==> src/rtl/vec_load_collector.sv <==
// Vector load collector: gathers NUM_WORDS memory words into one packed vector,
// filled in ascending or descending index order, tagged with a destination register.
module vec_load_collector #(
    parameter int DATA_W    = 16,
    parameter int NUM_WORDS = 16,
    parameter int RD_W      = 5
) (
    input  logic                        clk,
    input  logic                        rst,
    input  logic                        start,
    input  logic                        desc_mode,
    input  logic [RD_W-1:0]             rd_in,
    input  logic                        in_valid,
    input  logic [DATA_W-1:0]           in_data,
    input  logic                        abort,
    output logic                        busy,
    output logic                        done,
    output logic                        out_valid,
    output logic [RD_W-1:0]             rd_out,
    output logic [NUM_WORDS*DATA_W-1:0] out_data
);

    localparam int IDX_W = $clog2(NUM_WORDS);

    typedef enum logic [1:0] {
        IDLE,
        COLLECT,
        DONE
    } state_t;

    state_t           state;
    state_t           state_nxt;
    logic [IDX_W-1:0] idx;
    logic [IDX_W-1:0] cnt;
    logic             desc;
    logic             last_word;

    // Completion is decided by the accepted-word count, so idx never steps past the end.
    assign last_word = (state == COLLECT) && in_valid && (cnt == IDX_W'(NUM_WORDS - 1));

    always_ff @(posedge clk or posedge rst) begin
        if (rst) state <= IDLE;
        else     state <= state_nxt;
    end

    always_comb begin
        state_nxt = state;
        case (state)
            IDLE, DONE: state_nxt = start ? COLLECT : IDLE;
            COLLECT:    if (last_word) state_nxt = DONE;
            default:    state_nxt = IDLE;
        endcase
        if (abort) state_nxt = IDLE;
    end

    always_ff @(posedge clk or posedge rst) begin
        if (rst) begin
            out_data  <= '0;
            rd_out    <= '0;
            out_valid <= 1'b0;
            idx       <= '0;
            cnt       <= '0;
            desc      <= 1'b0;
        end else if (abort) begin
            out_valid <= 1'b0;
        end else if (state != COLLECT) begin
            if (start) begin
                rd_out    <= rd_in;
                desc      <= desc_mode;
                idx       <= desc_mode ? IDX_W'(NUM_WORDS - 1) : '0;
                cnt       <= '0;
                out_valid <= 1'b0;
            end
        end else if (in_valid) begin
            out_data[int'(idx)*DATA_W +: DATA_W] <= in_data;
            if (last_word) begin
                out_valid <= 1'b1;
            end else begin
                idx <= desc ? idx - IDX_W'(1) : idx + IDX_W'(1);
                cnt <= cnt + IDX_W'(1);
            end
        end
    end

    assign busy = (state == COLLECT);
    assign done = (state == DONE);

endmodule

==> config.mk <==
export PLATFORM = ihp-sg13g2
export DESIGN_NAME = vec_load_collector
export DESIGN_NICKNAME = d
export VERILOG_FILES = /design/src/rtl/vec_load_collector.sv
export SDC_FILE = /design/constraint.sdc
export NUM_CORES = 1
export LEC_CHECK = 0
export BUFFER_PORTS_ARGS = -buffer_cell sg13g2_buf_1
export CAP_MARGIN = 20
export CORE_MARGIN = 24
export CORE_UTILIZATION = 54
export DETAILED_ROUTE_END_ITERATION = 8
export MAX_ROUTING_LAYER = Metal4
export PLACE_DENSITY = 0.79
export SLEW_MARGIN = 20
export SYNTH_ARGS = -nofsm -noshare
export SYNTH_HDL_FRONTEND = slang
export SYNTH_SLANG_ARGS = --single-unit
==> constraint.sdc <==
create_clock -name clk -period 5.5 [get_ports clk]
set_input_delay 0 -clock clk [delete_from_list [all_inputs] [get_ports clk]]
set_output_delay 0 -clock clk [all_outputs]
set_load 0.05 [all_outputs]
# Yosys cells after proc, flatten, opt, wreduce, memory -nomap -nowiden
# Index checks and enable logic that the tools add are counted.
# op_classes
addsub	4
multipliers	0
n_div	0
order_cmp	0
n_eq_ne	8
shifts	2
mux	20
bitwise_logic	2
n_reduce_logical	11
# ops
operator	n
256-bit bitwise mux	1
16-bit by 33-bit variable shift with 256-bit output, first input constant	1
16-bit by 33-bit variable part select with 256-bit output	1
4-bit two-way mux	10
8-bit negator with 33-bit output	1
3-bit AND reduction	3
4-bit by 1-bit adder with 4-bit output, second input constant	2
1-bit two-way mux	6
3-bit nonzero test	2
4-bit == test, second input constant	1
2-bit two-way mux	2
2-bit by 1-bit != test with 1-bit output, second input constant	2
2-bit case mux with 2 select lines	1
4-bit AND reduction	1
4-bit by 1-bit subtractor with 4-bit output, second input constant	1
3-bit by 2-bit != test with 1-bit output, second input constant	1
3-bit != test, second input constant	1
2-bit by 1-bit == test with 1-bit output, second input constant	1
2-bit == test, second input constant	1
1-bit logical AND	2
2-bit zero test	1
2-bit != test, second input constant	1
1-bit NOT	2
2-bit nonzero test	1
2-bit OR reduction	1
# totals
register_bits	273
latchBits	0
mem_bits_rw	0
rom_bits	0
out_inout_bits	264
word_cells	54
n_memories	0

# Depth between registers and ports, before layout
# Gate-level depths: netlist of the first run.
# logic_depth
depth_word	7
depth_mapped	9
depth_no_buf	6

# Least setup slack after synthesis of the first run
# No wires, ideal clock.
# synth_timing
path_type	flip-flop to flip-flop
start	register idx[1]
end	register out_data[208]
setup_ns	0.123
arrival_time_ns	1.073
t_required_ns	5.377
path_slack_ns	4.303
path_stages_with_launch	9
n_path_buf	4
period_less_slack_ns	1.197
path_cell_list	dfrbpq_1 > buf_8 > nor3_2 > xnor2_1 > buf_8 > nor3_1 > buf_4 > buf_8 > mux2_1
# synth_between
elab_chain_len	3
# synth_lines
item	line	source
start, declared	33	logic [IDX_W-1:0] idx;
start signal, assigned	70	idx <= desc_mode ? IDX_W'(NUM_WORDS - 1) : '0;
start signal, assigned	79	idx <= desc ? idx - IDX_W'(1) : idx + IDX_W'(1);
8-bit negator with 33-bit output (*)	75	out_data[int'(idx)*DATA_W +: DATA_W] <= in_data;
16-bit by 33-bit variable part select with 256-bit output or 16-bit by 33-bit variable shift with 256-bit output (tied branches)	75	
256-bit bitwise mux (*)	75	
end signal, assigned by index	75	
end, declared	20	output logic [NUM_WORDS*DATA_W-1:0] out_data
# Mark *: on every way between the ends. The rest lies on a longest branch, timed or not.
# A chain may end at the register's enable or synchronous reset.

==> impl_metrics.ini, run 1 <==
[clocking]
hold_buffers = 15
numCtsBuffers = 44
cts_resized = 0
cts_setup_buffers = 0
tritoncts = done
cts.clk_slew.worst_paths_ps = 30
cts_max_level = 3
clockRootBuffer = buf_8
cts.sinks = 273
clockBufferDepth = 3
clk_latency_ps = 310

[setup_path]
crit_type = input pin to async pin
crit_top_cell = buf_1
worstSetupPathDepth = 10
endpoint_kind = async pin
r2r_slack_ps = 3660
crit_fanout = 8
crit_family = buffers and inverters
crit_end = out_data[123]$_DFFE_PP0P_
worst_path_largest_cell_delay_ps = 360
start_kind = input pin
arrival_ps = 1970
cp-startpoint = rst
crit_chain = dlygate4sd3_1, buf_1, inv_1, buf_1, buf_1, buf_1, buf_1, buf_1, buf_1, buf_1
crit_required_ps = 5620
crit_slowest_cell = dlygate4sd3_1
r2r_start = idx[1]$_DFFE_PP0P_
r2r-end = out_data[53]$_DFFE_PP0P_
r2r_cells = 8
cp.buffers_inverters = 10

[route]
vias = 7325
wire_per_inst_um = 36.64
drt-vias-per-instance = 6.089
drt_first_pass_iters = 4
drt-initial-drc-count = 368
wl_um = 44080
ant_nets = 0
drc = 0

[power]
power_frac_clock_pct = 29.2
p_sw_share_pct = 24.56
p_comb_share_pct = 17.5
power_density_nw_per_um2 = 248.3
p_total_mw = 6.086
p_int_mw = 4.590
power.leakage_nw = 1014
peakVddDrop_uv = 2514
sequentialPowerShare_pct = 53.3
p_sw_mw = 1.494

[min_path]
hold-path-cell-count = 3
hp-class = input pin to flop

[job]
cap_viol_max_count = 0

[finish]
area_growth_pct = 18.88
final_common_cell = buf_1
seqCellArea_sq_um = 13370
finish.utilization_pct = 65.09
drive_gt1_share_pct = 4.904
stdcell_area_sq_um = 24510
layoutNonFillerInstCount = 1203
multi_input_area_sq_um = 5968
nNetsFinal = 1225
n_fill_cell = 1670
final_cell_mix = buf_1 (385), dfrbpq_1 (273), mux2_1 (197)
antenna_cells = 0

[floorplan]
die_h_um = 243.4
rows = 51
n_tap_cell = 0
pin_count = 291
dieArea_sq_um = 59250
die_w_um = 243.4
start_util_pct = 54.75
coreArea_sq_um = 37660

[timing]
clock_skew_ps = 9.407
hold_ws_ps = 24.06
drv_fanout = 0
worst-slew-pin-transition_ps = 435.2
finalCriticalPeriod_ps = 1854
timing_hold_violations_final = 0
slew_viol_final = 0
tns_ps = 0
rsz0062_at_grt = no
max_freq_mhz = 539.5
setup_slack_ps = 3646
period_share_pct = 33.70
relSlewSlack_pct = 82.64
finalSetupViolCount = 0

[global_route]
antenna_found_initial = 0
grt_use_total_pct = 13.38
grt_pass1_wl_um = 64350
grt_overflow_total = 0
grt_max_degree = 9
first_global_vias = 7944

[placed_design]
place.gp.congestion = 0.7082
post-place-ws_ps = 3676
dp_cells = 1137
dpl_cell_area_sq_um = 22190
io_buffer_count = 290
dpl.hpwl_um = 35020

[synthesis]
ys_warn_count = 1
synthesis.area_sq_um = 20620
ys_types = 30
synth.avg_cell_area_sq_um = 24.49
syn_inst = 842
syn_nets = 869
synth_seq_cells = 273
ys_seq_area_share_pct = 64.86

[outcome]
status = finished clean
## power by group through the flow
stage                     combinational (mW)  sequential, mW  clock, mW
final                                   1.06            3.24       1.78
after global routing                    1.13            3.27       1.86
after CTS                               1.07            3.24       1.79
after detailed placement                1.07            3.26          0
after global placement                  1.05            3.26          0
after floorplan                        0.334            3.74          0
## kinds of logic after synthesis
group                     Yosys count  synth area share [%]
xor gates and xnor gates            2                0.1408
and+or+nand+nor                   187                 7.700
buffers and inverters              99                 6.195
DFF                               273                 64.86
AOI/OAI and AO/OA                  84                 3.766
muxes                             197                 17.34
## synth_stat cells
library cell  number  area share (%)
dfrbpq_1         273              65
mux2_1           197              17
nand2_1           90             3.2
o21ai_1           77             3.4
buf_1             35             1.2
and2_1            34             1.5
buf_4             21             1.5
nand2b_1          19            0.84
buf_8             17             1.9
buf_2             14            0.62
nor2_1             9            0.32
inv_1              8            0.21
nand3_1            7            0.31
nor2b_1            6            0.26
nand4_1            5            0.26
nor3_1             4            0.18
nor3_2             4            0.32
a22oi_1            3            0.16
buf_16             3            0.66
nand2b_2           3            0.21
a21oi_1            2           0.088
nand3b_1           2            0.12
xnor2_1            2            0.14
a21o_1             1           0.062
a221oi_1           1           0.070
and3_1             1           0.062
inv_4              1           0.053
nor2_2             1           0.053
or2_1              1           0.044
or3_1              1           0.062
## worst register-to-register path: stages (launching register included)
cell and delay [ps]:
dfrbpq_1 240, nor3_2 160, xnor2_1 220, buf_1 210
buf_1 220, buf_1 200, buf_1 200, and2_1 160
mux2_1 110
## layer usage
layer / wire [um] / GRT usage (%) / up-vias
Metal1: - / - / 3783
Metal5: 0 / - / -
Metal3: 20920 / 16.27 / 92
Metal4: 575 / 0.1403 / 0
Metal2: 22580 / 22.94 / 3450
## worst min path at each step
stage / start / endpoint
final: in_data[13] / out_data[77]$_DFFE_PP0P_
after global routing: in_data[8] / out_data[72]$_DFFE_PP0P_
after CTS: in_data[11] / out_data[75]$_DFFE_PP0P_
after detailed placement: abort / state[0]$_DFFE_PP0P_
after global placement: abort / state[0]$_DFFE_PP0P_
after floorplan: abort / out_valid$_DFFE_PP0P_
## state kept, by name, summed over array words and instances (netlist names)
signal / flops
out_data: 256
rd_out: 5
cnt: 4
idx: 4
state: 2
desc: 1
out_valid: 1
## layout make-up
cell class / count / area share, %
Multi-Input combinational cell: 470 / 24.34
Sequential cell: 273 / 54.56
Clock buffer: 50 / 8.453
Timing Repair Buffer: 400 / 12.40
Clock inverter: 1 / 0.02221
Inverter: 9 / 0.2221
Note: power is estimated with default switching activity, not from simulation.
==> inputs of run 2 (changes only) <==
--- a/config.mk
+++ b/config.mk
@@ -5,6 +5,7 @@
 export SDC_FILE = /design/constraint.sdc
 export NUM_CORES = 1
 export LEC_CHECK = 0
+export ABC_AREA = 1
 export BUFFER_PORTS_ARGS = -buffer_cell sg13g2_buf_1
 export CAP_MARGIN = 20
 export CORE_MARGIN = 24
==> constraint.sdc (replaced) <==
create_clock -name clk -period 1.9 [get_ports clk]
set_input_delay 0 -clock clk [delete_from_list [all_inputs] [get_ports clk]]
set_output_delay 0 -clock clk [all_outputs]
set_load 0.05 [all_outputs]
==> run 2 against run 1 <==
Clock-buffer cell count unchanged. Flip-flop and latch count did not move. Combinational power grew to 4.5 times the previous value. Die area rose by 4.4%. Clock power rose to 2.9 times the previous value. Sequential power increased to 3.2 times the previous value. Wire length rose by 27%. Synthesized cell count increased by 54%. Critical endpoint is now out_data[39]$_DFFE_PP0P_.
==> impl_metrics.ini, run 2 <==
[route]
wl_metal2_um = 27600
drt-initial-drc-count = 676
dr.max_layer_used = Metal4
drt-vias-per-instance = 6.017
wl_metal3_um = 25780
ant_nets = 0
drt_first_pass_iters = 5
wl_um = 55830
drc = 0
wire_per_inst_um = 32.27
vias = 10409
wl_metal4_um = 2457

[synthesis]
synth.avg_cell_area_sq_um = 16.79
synth_comb_area_leader = simple AND/OR/NAND/NOR gates
syn_nets = 1322
ys_seq_area_share_pct = 61.50
synthesis.area_sq_um = 21750
synth_seq_cells = 273
ys_warn_count = 1
synth_compound_area_share_pct = 2.645
synth-xor-area-share_pct = 0
yosys.area.top_type = dfrbpq_1
synth-simple-area-share_pct = 29.90
synth_top_area_share_pct = 61.50
ys_types = 21
syn_inst = 1295
synthTopCellsByArea = dfrbpq_1 (62%), nand2_1 (18%), nand3_1 (5.0%)
synth_ff_type = dfrbpq_1
muxShareOfSynthArea_pct = 0.4172
synth_top_cells_by_count = nand2_1 (554), dfrbpq_1 (273), nand3_1 (119), nor2_1 (74), inv_1 (52)
synth_most_common_cell = nand2_1

[floorplan]
dieArea_sq_um = 61840
n_tap_cell = 0
die_h_um = 248.7
pin_count = 291
die_w_um = 248.7
coreArea_sq_um = 39440
rows = 52
start_util_pct = 55.14

[finish]
area_growth_pct = 21.34
top_register = out_data
largest_reg_flops = 256
nNetsFinal = 1752
final_common_cell = nand2_1
antenna_cells = 0
drive_gt1_share_pct = 7.630
reg_top3 = out_data (256), rd_out (5)
final_cell_mix = nand2_1 (554), buf_1 (435), dfrbpq_1 (273)

[setup_path]
start_kind = flop
crit_required_ps = 2090
crit_type = flop to flop
arrival_ps = 1910
endpoint_kind = flop
r2r_slack_ps = 180
crit_fanout = 8

[power]
power_density_nw_per_um2 = 768.1
p_total_mw = 20.27
peakVddDrop_uv = 13220
power.leakage_nw = 978.5

[timing]
worst-slew-pin-transition_ps = 471.8
finalCriticalPeriod_ps = 1724
slew_viol_final = 0
period_share_pct = 90.73
finalSetupViolCount = 0
relSlewSlack_pct = 81.18
clock_skew_ps = 8.034
hold_ws_ps = 41.71
rsz0062_at_grt = no
max_freq_mhz = 580.1
drv_fanout = 0
timing_hold_violations_final = 0
tns_ps = 0

[placed_design]
io_buffer_count = 290
dpl.hpwl_um = 42660
place.gp.congestion = 0.7471

[global_route]
grt_pass1_wl_um = 80650
grt_max_degree = 9
first_global_vias = 10309
grt_use_total_pct = 15.99
antenna_found_initial = 0
grt_overflow_total = 0

[clocking]
clockRootBuffer = buf_8
cts.sinks = 273
cts.clk_slew.worst_paths_ps = 30
tritoncts = done
numCtsBuffers = 44
cts_max_level = 3
clockBufferDepth = 3
clk_latency_ps = 300
cts_resized = 0

[min_path]
hp-class = input pin to flop

[outcome]
status = finished clean

[job]
cap_viol_max_count = 0
## run 2: changes by cell type after synthesis, moves of 26 or more
| cell | delta |
|---|---|
| nand2_1 | +464 |
| mux2_1 | -192 |
| nand3_1 | +112 |
| nor2_1 | +65 |
| nand2_2 | +51 |
| inv_1 | +44 |
| and2_1 | -34 |
| o21ai_1 | -26 |
## run 2: routing by layer
layer,vias up,global-route usage [%]
Metal4,0,0.6030
Metal1,5143,-
Metal2,4948,27.80
Metal3,318,18.80
Metal5,-,-
## run 2: worst max-delay path: stages (launching register included)
cell	delay [ps]
dfrbpq_1	250
nor2_2	100
nand2_2	60
nand2_2	100
nand2_2	140
nor2_2	160
buf_2	120
buf_1	150
buf_1	190
buf_1	190
nand3_1	120
nand2_1	50
## run 2: final timing paths
kind	startpoint	to	cells after the start
max	idx[1]$_DFFE_PP0P_	out_data[39]$_DFFE_PP0P_	11
min	in_data[6]	out_data[6]$_DFFE_PP0P_	3
max reg2reg	idx[1]$_DFFE_PP0P_	out_data[39]$_DFFE_PP0P_	11
min reg2reg	out_data[173]$_DFFE_PP0P_	out_data[173]$_DFFE_PP0P_	2
max in group asynchronous	rst	out_data[169]$_DFFE_PP0P_	6
min in group asynchronous	rst	out_data[225]$_DFFE_PP0P_	3
## run 2: cells by family (layout without fill, tap and decap cells)
logic type	Yosys count	in the layout
compound gates	62	62
buf+inv	127	562
flops	273	273
mux	5	5
simple gates	828	828
## run 2: power by group
group          switching [mW]  total, mW  internal (mW)
Clock                    1.71       5.18           3.47
Sequential              0.588       10.3           9.73
Combinational            3.80       4.77          0.976
Total                    6.09       20.3           14.2
## run 2: layout make-up
type / instances / area, sq um
Clock buffer: 50 / 2072
Inverter: 54 / 303.0
Multi-Input combinational cell: 895 / 7169
Fill cell: 1888 / 13050
Sequential cell: 273 / 13370
Timing Repair Buffer: 457 / 3464
Clock inverter: 1 / 5.443
## run 2: what timing repair did
| item | CTS | global route |
|---|---|---|
| setup endpoints to repair | 0 | 15 |
| endpoints found under the hold margin | 11 | 0 |
| hold buffers | 10 | 0 |
| setup buffers | 0 | 2 |
## run 2: metrics by stage
stage / setup slack, ps / cells / utilization [%] / area (sq um)
6_report: 176.1 / 1730 / 66.91 / 26390
4_1_cts: 96.64 / 1728 / 66.87 / 26370
3_5_place_dp: 111.6 / 1667 / 61.19 / 24130
2_1_floorplan: 496.5 / 1295 / - / 21750
3_3_place_gp: 327.0 / 1666 / 61.17 / 24120
5_1_grt: 38.28 / 1730 / 66.91 / 26390
==> inputs of run 3 (changes only) <==
--- a/config.mk
+++ b/config.mk
@@ -6,13 +6,13 @@
 export NUM_CORES = 1
 export LEC_CHECK = 0
 export ABC_AREA = 1
-export BUFFER_PORTS_ARGS = -buffer_cell sg13g2_buf_1
 export CAP_MARGIN = 20
 export CORE_MARGIN = 24
-export CORE_UTILIZATION = 54
+export CORE_UTILIZATION = 55
 export DETAILED_ROUTE_END_ITERATION = 8
+export DONT_BUFFER_PORTS = 1
 export MAX_ROUTING_LAYER = Metal4
-export PLACE_DENSITY = 0.79
+export PLACE_DENSITY = 0.71
 export SLEW_MARGIN = 20
 export SYNTH_ARGS = -nofsm -noshare
 export SYNTH_HDL_FRONTEND = slang
==> run 3 against run 2 <==
Via count down 11%. Cell area down 7.4%. Critical endpoint is now out_data[54]$_DFFE_PP0P_. Hold slack worse by 13 ps.
==> impl_metrics.ini, run 3 (synthesis gave the netlist of run 2 again) <==
[outcome]
status = finished clean

[floorplan]
pin_count = 291
start_util_pct = 56.76
coreArea_sq_um = 38310
n_tap_cell = 0
die_w_um = 246.8
dieArea_sq_um = 60930
die_h_um = 246.8
rows = 51

[route]
wl_um = 53320
drt_first_pass_iters = 5
vias = 9257
drc = 0
wire_per_inst_um = 36.77
drt-initial-drc-count = 661
drt-vias-per-instance = 6.384
wl_metal3_um = 26230
wl_metal2_um = 25750
wl_metal4_um = 1334
ant_nets = 0
dr.max_layer_used = Metal4

[placed_design]
io_buffer_count = 0
dpl.hpwl_um = 41080
dpl_cell_area_sq_um = 22010
place.gp.congestion = 0.7511

[power]
p_sw_mw = 5.898
p_comb_share_pct = 8.6
p_sw_share_pct = 29.95
p_int_mw = 13.79
power.leakage_nw = 1028
power_frac_clock_pct = 26.3
power_density_nw_per_um2 = 806.0
peakVddDrop_uv = 16330
sequentialPowerShare_pct = 65.0

[timing]
relSlewSlack_pct = 80.86
worst-slew-pin-transition_ps = 480.0
tns_ps = 0
period_share_pct = 89.96
finalSetupViolCount = 0
drv_fanout = 0
timing_hold_violations_final = 0
max_freq_mhz = 585.1
rsz0062_at_grt = no
finalCriticalPeriod_ps = 1709
slew_viol_final = 0
clock_skew_ps = 8.796

[finish]
reg_top3 = out_data (256), rd_out (5)
seqCellArea_sq_um = 13370
n_fill_cell = 1837
nNetsFinal = 1472
final_common_cell = nand2_1
area_growth_pct = 12.35
finish.utilization_pct = 63.77
largest_reg_flops = 256
stdcell_area_sq_um = 24430
final_cell_mix = nand2_1 (554), dfrbpq_1 (273), buf_1 (149)
top_register = out_data
multi_input_area_sq_um = 7169
drive_gt1_share_pct = 8.759
antenna_cells = 0

[clocking]
cts_max_level = 3
cts.clk_slew.worst_paths_ps = 30
clockBufferDepth = 3
tritoncts = done
clockRootBuffer = buf_8
numCtsBuffers = 44
clk_latency_ps = 310
cts.sinks = 273

[setup_path]
endpoint_kind = flop
r2r_slack_ps = 190
crit_family = buffers and inverters
crit_required_ps = 2080
r2r_start = idx[0]$_DFFE_PP0P_
arrival_ps = 1890
start_kind = flop
crit_type = flop to flop
crit_top_cell = buf_1
crit_slowest_cell = dfrbpq_1
crit_chain = buf_1, nor3_2, nand2_2, nand2_2, nor2_2, buf_2, buf_1, buf_1, nand3_1, nand2_1
worst_path_largest_cell_delay_ps = 250
crit_fanout = 8
cp.buffers_inverters = 4
cp-startpoint = idx[0]$_DFFE_PP0P_

[job]
cap_viol_max_count = 0

[global_route]
antenna_found_initial = 0
grt_pass1_wl_um = 77700
grt_use_total_pct = 15.75
grt_max_degree = 9
first_global_vias = 9195
grt_overflow_total = 0

[min_path]
hp-start = in_data[9]
hp-class = input pin to flop
-- run 3: cell types whose count changed in the layout (fill, tap and decap cells not counted), sizes merged --
cell / delta
buf: -291
dlygate4sd3: +11
-- run 3: routing by layer --
layer | up-vias | GRT usage [%]
Metal5 | - | -
Metal4 | 0 | 0.1056
Metal3 | 218 | 19.86
Metal2 | 4458 | 26.18
Metal1 | 4581 | -
-- run 3: final cells by class --
| cell class | instances | area share [%] |
|---|---|---|
| multi-input combinational | 895 | 29.34 |
| inverter | 54 | 1.240 |
| sequential | 273 | 54.74 |
| clock inverter | 1 | 0.02228 |
| timing repair buffer | 177 | 6.172 |
| clock buffer | 50 | 8.481 |
-- run 3: path summary, 6_finish.rpt --
kind,endpoint,cells after the start
setup / recovery,out_data[54]$_DFFE_PP0P_,10
hold / removal,out_data[137]$_DFFE_PP0P_,2
setup reg to reg,out_data[54]$_DFFE_PP0P_,10
hold reg to reg,cnt[2]$_DFFE_PP0P_,2
max in group asynchronous,out_data[2]$_DFFE_PP0P_,5
min in group asynchronous,out_data[165]$_DFFE_PP0P_,2
-- run 3: what timing repair did --
| action | 4_1_cts | 5_1_grt |
|---|---|---|
| endpoints found under the hold margin | 33 | 0 |
| setup endpoints to repair | 0 | 0 |
| resized for setup | 0 | 0 |
| hold buffers | 21 | 0 |
| setup buffers | 0 | 0 |
-- run 3: per-stage QoR --
stage | instances | power, mW | hold slack, ps | worst slack [ps]
global placement | 1378 | 14.47 | 132.8 | 292.1
finish | 1450 | 19.69 | 28.61 | 190.8
CTS | 1450 | 19.73 | 1.075 | 232.4
global route | 1450 | 20.28 | 14.63 | 87.34
detailed placement | 1378 | 14.54 | 132.5 | 274.9
floorplan | 1295 | 13.62 | 131.3 | 496.5
-- run 3: power groups by stage --
stage | registers, mW | clock network, mW | logic [mW]
after CTS | 12.8 | 5.20 | 1.68
after global routing | 12.9 | 5.42 | 1.92
after detailed placement | 12.9 | 0 | 1.65
after floorplan | 12.4 | 0 | 1.26
final | 12.8 | 5.19 | 1.70
after global placement | 12.9 | 0 | 1.58
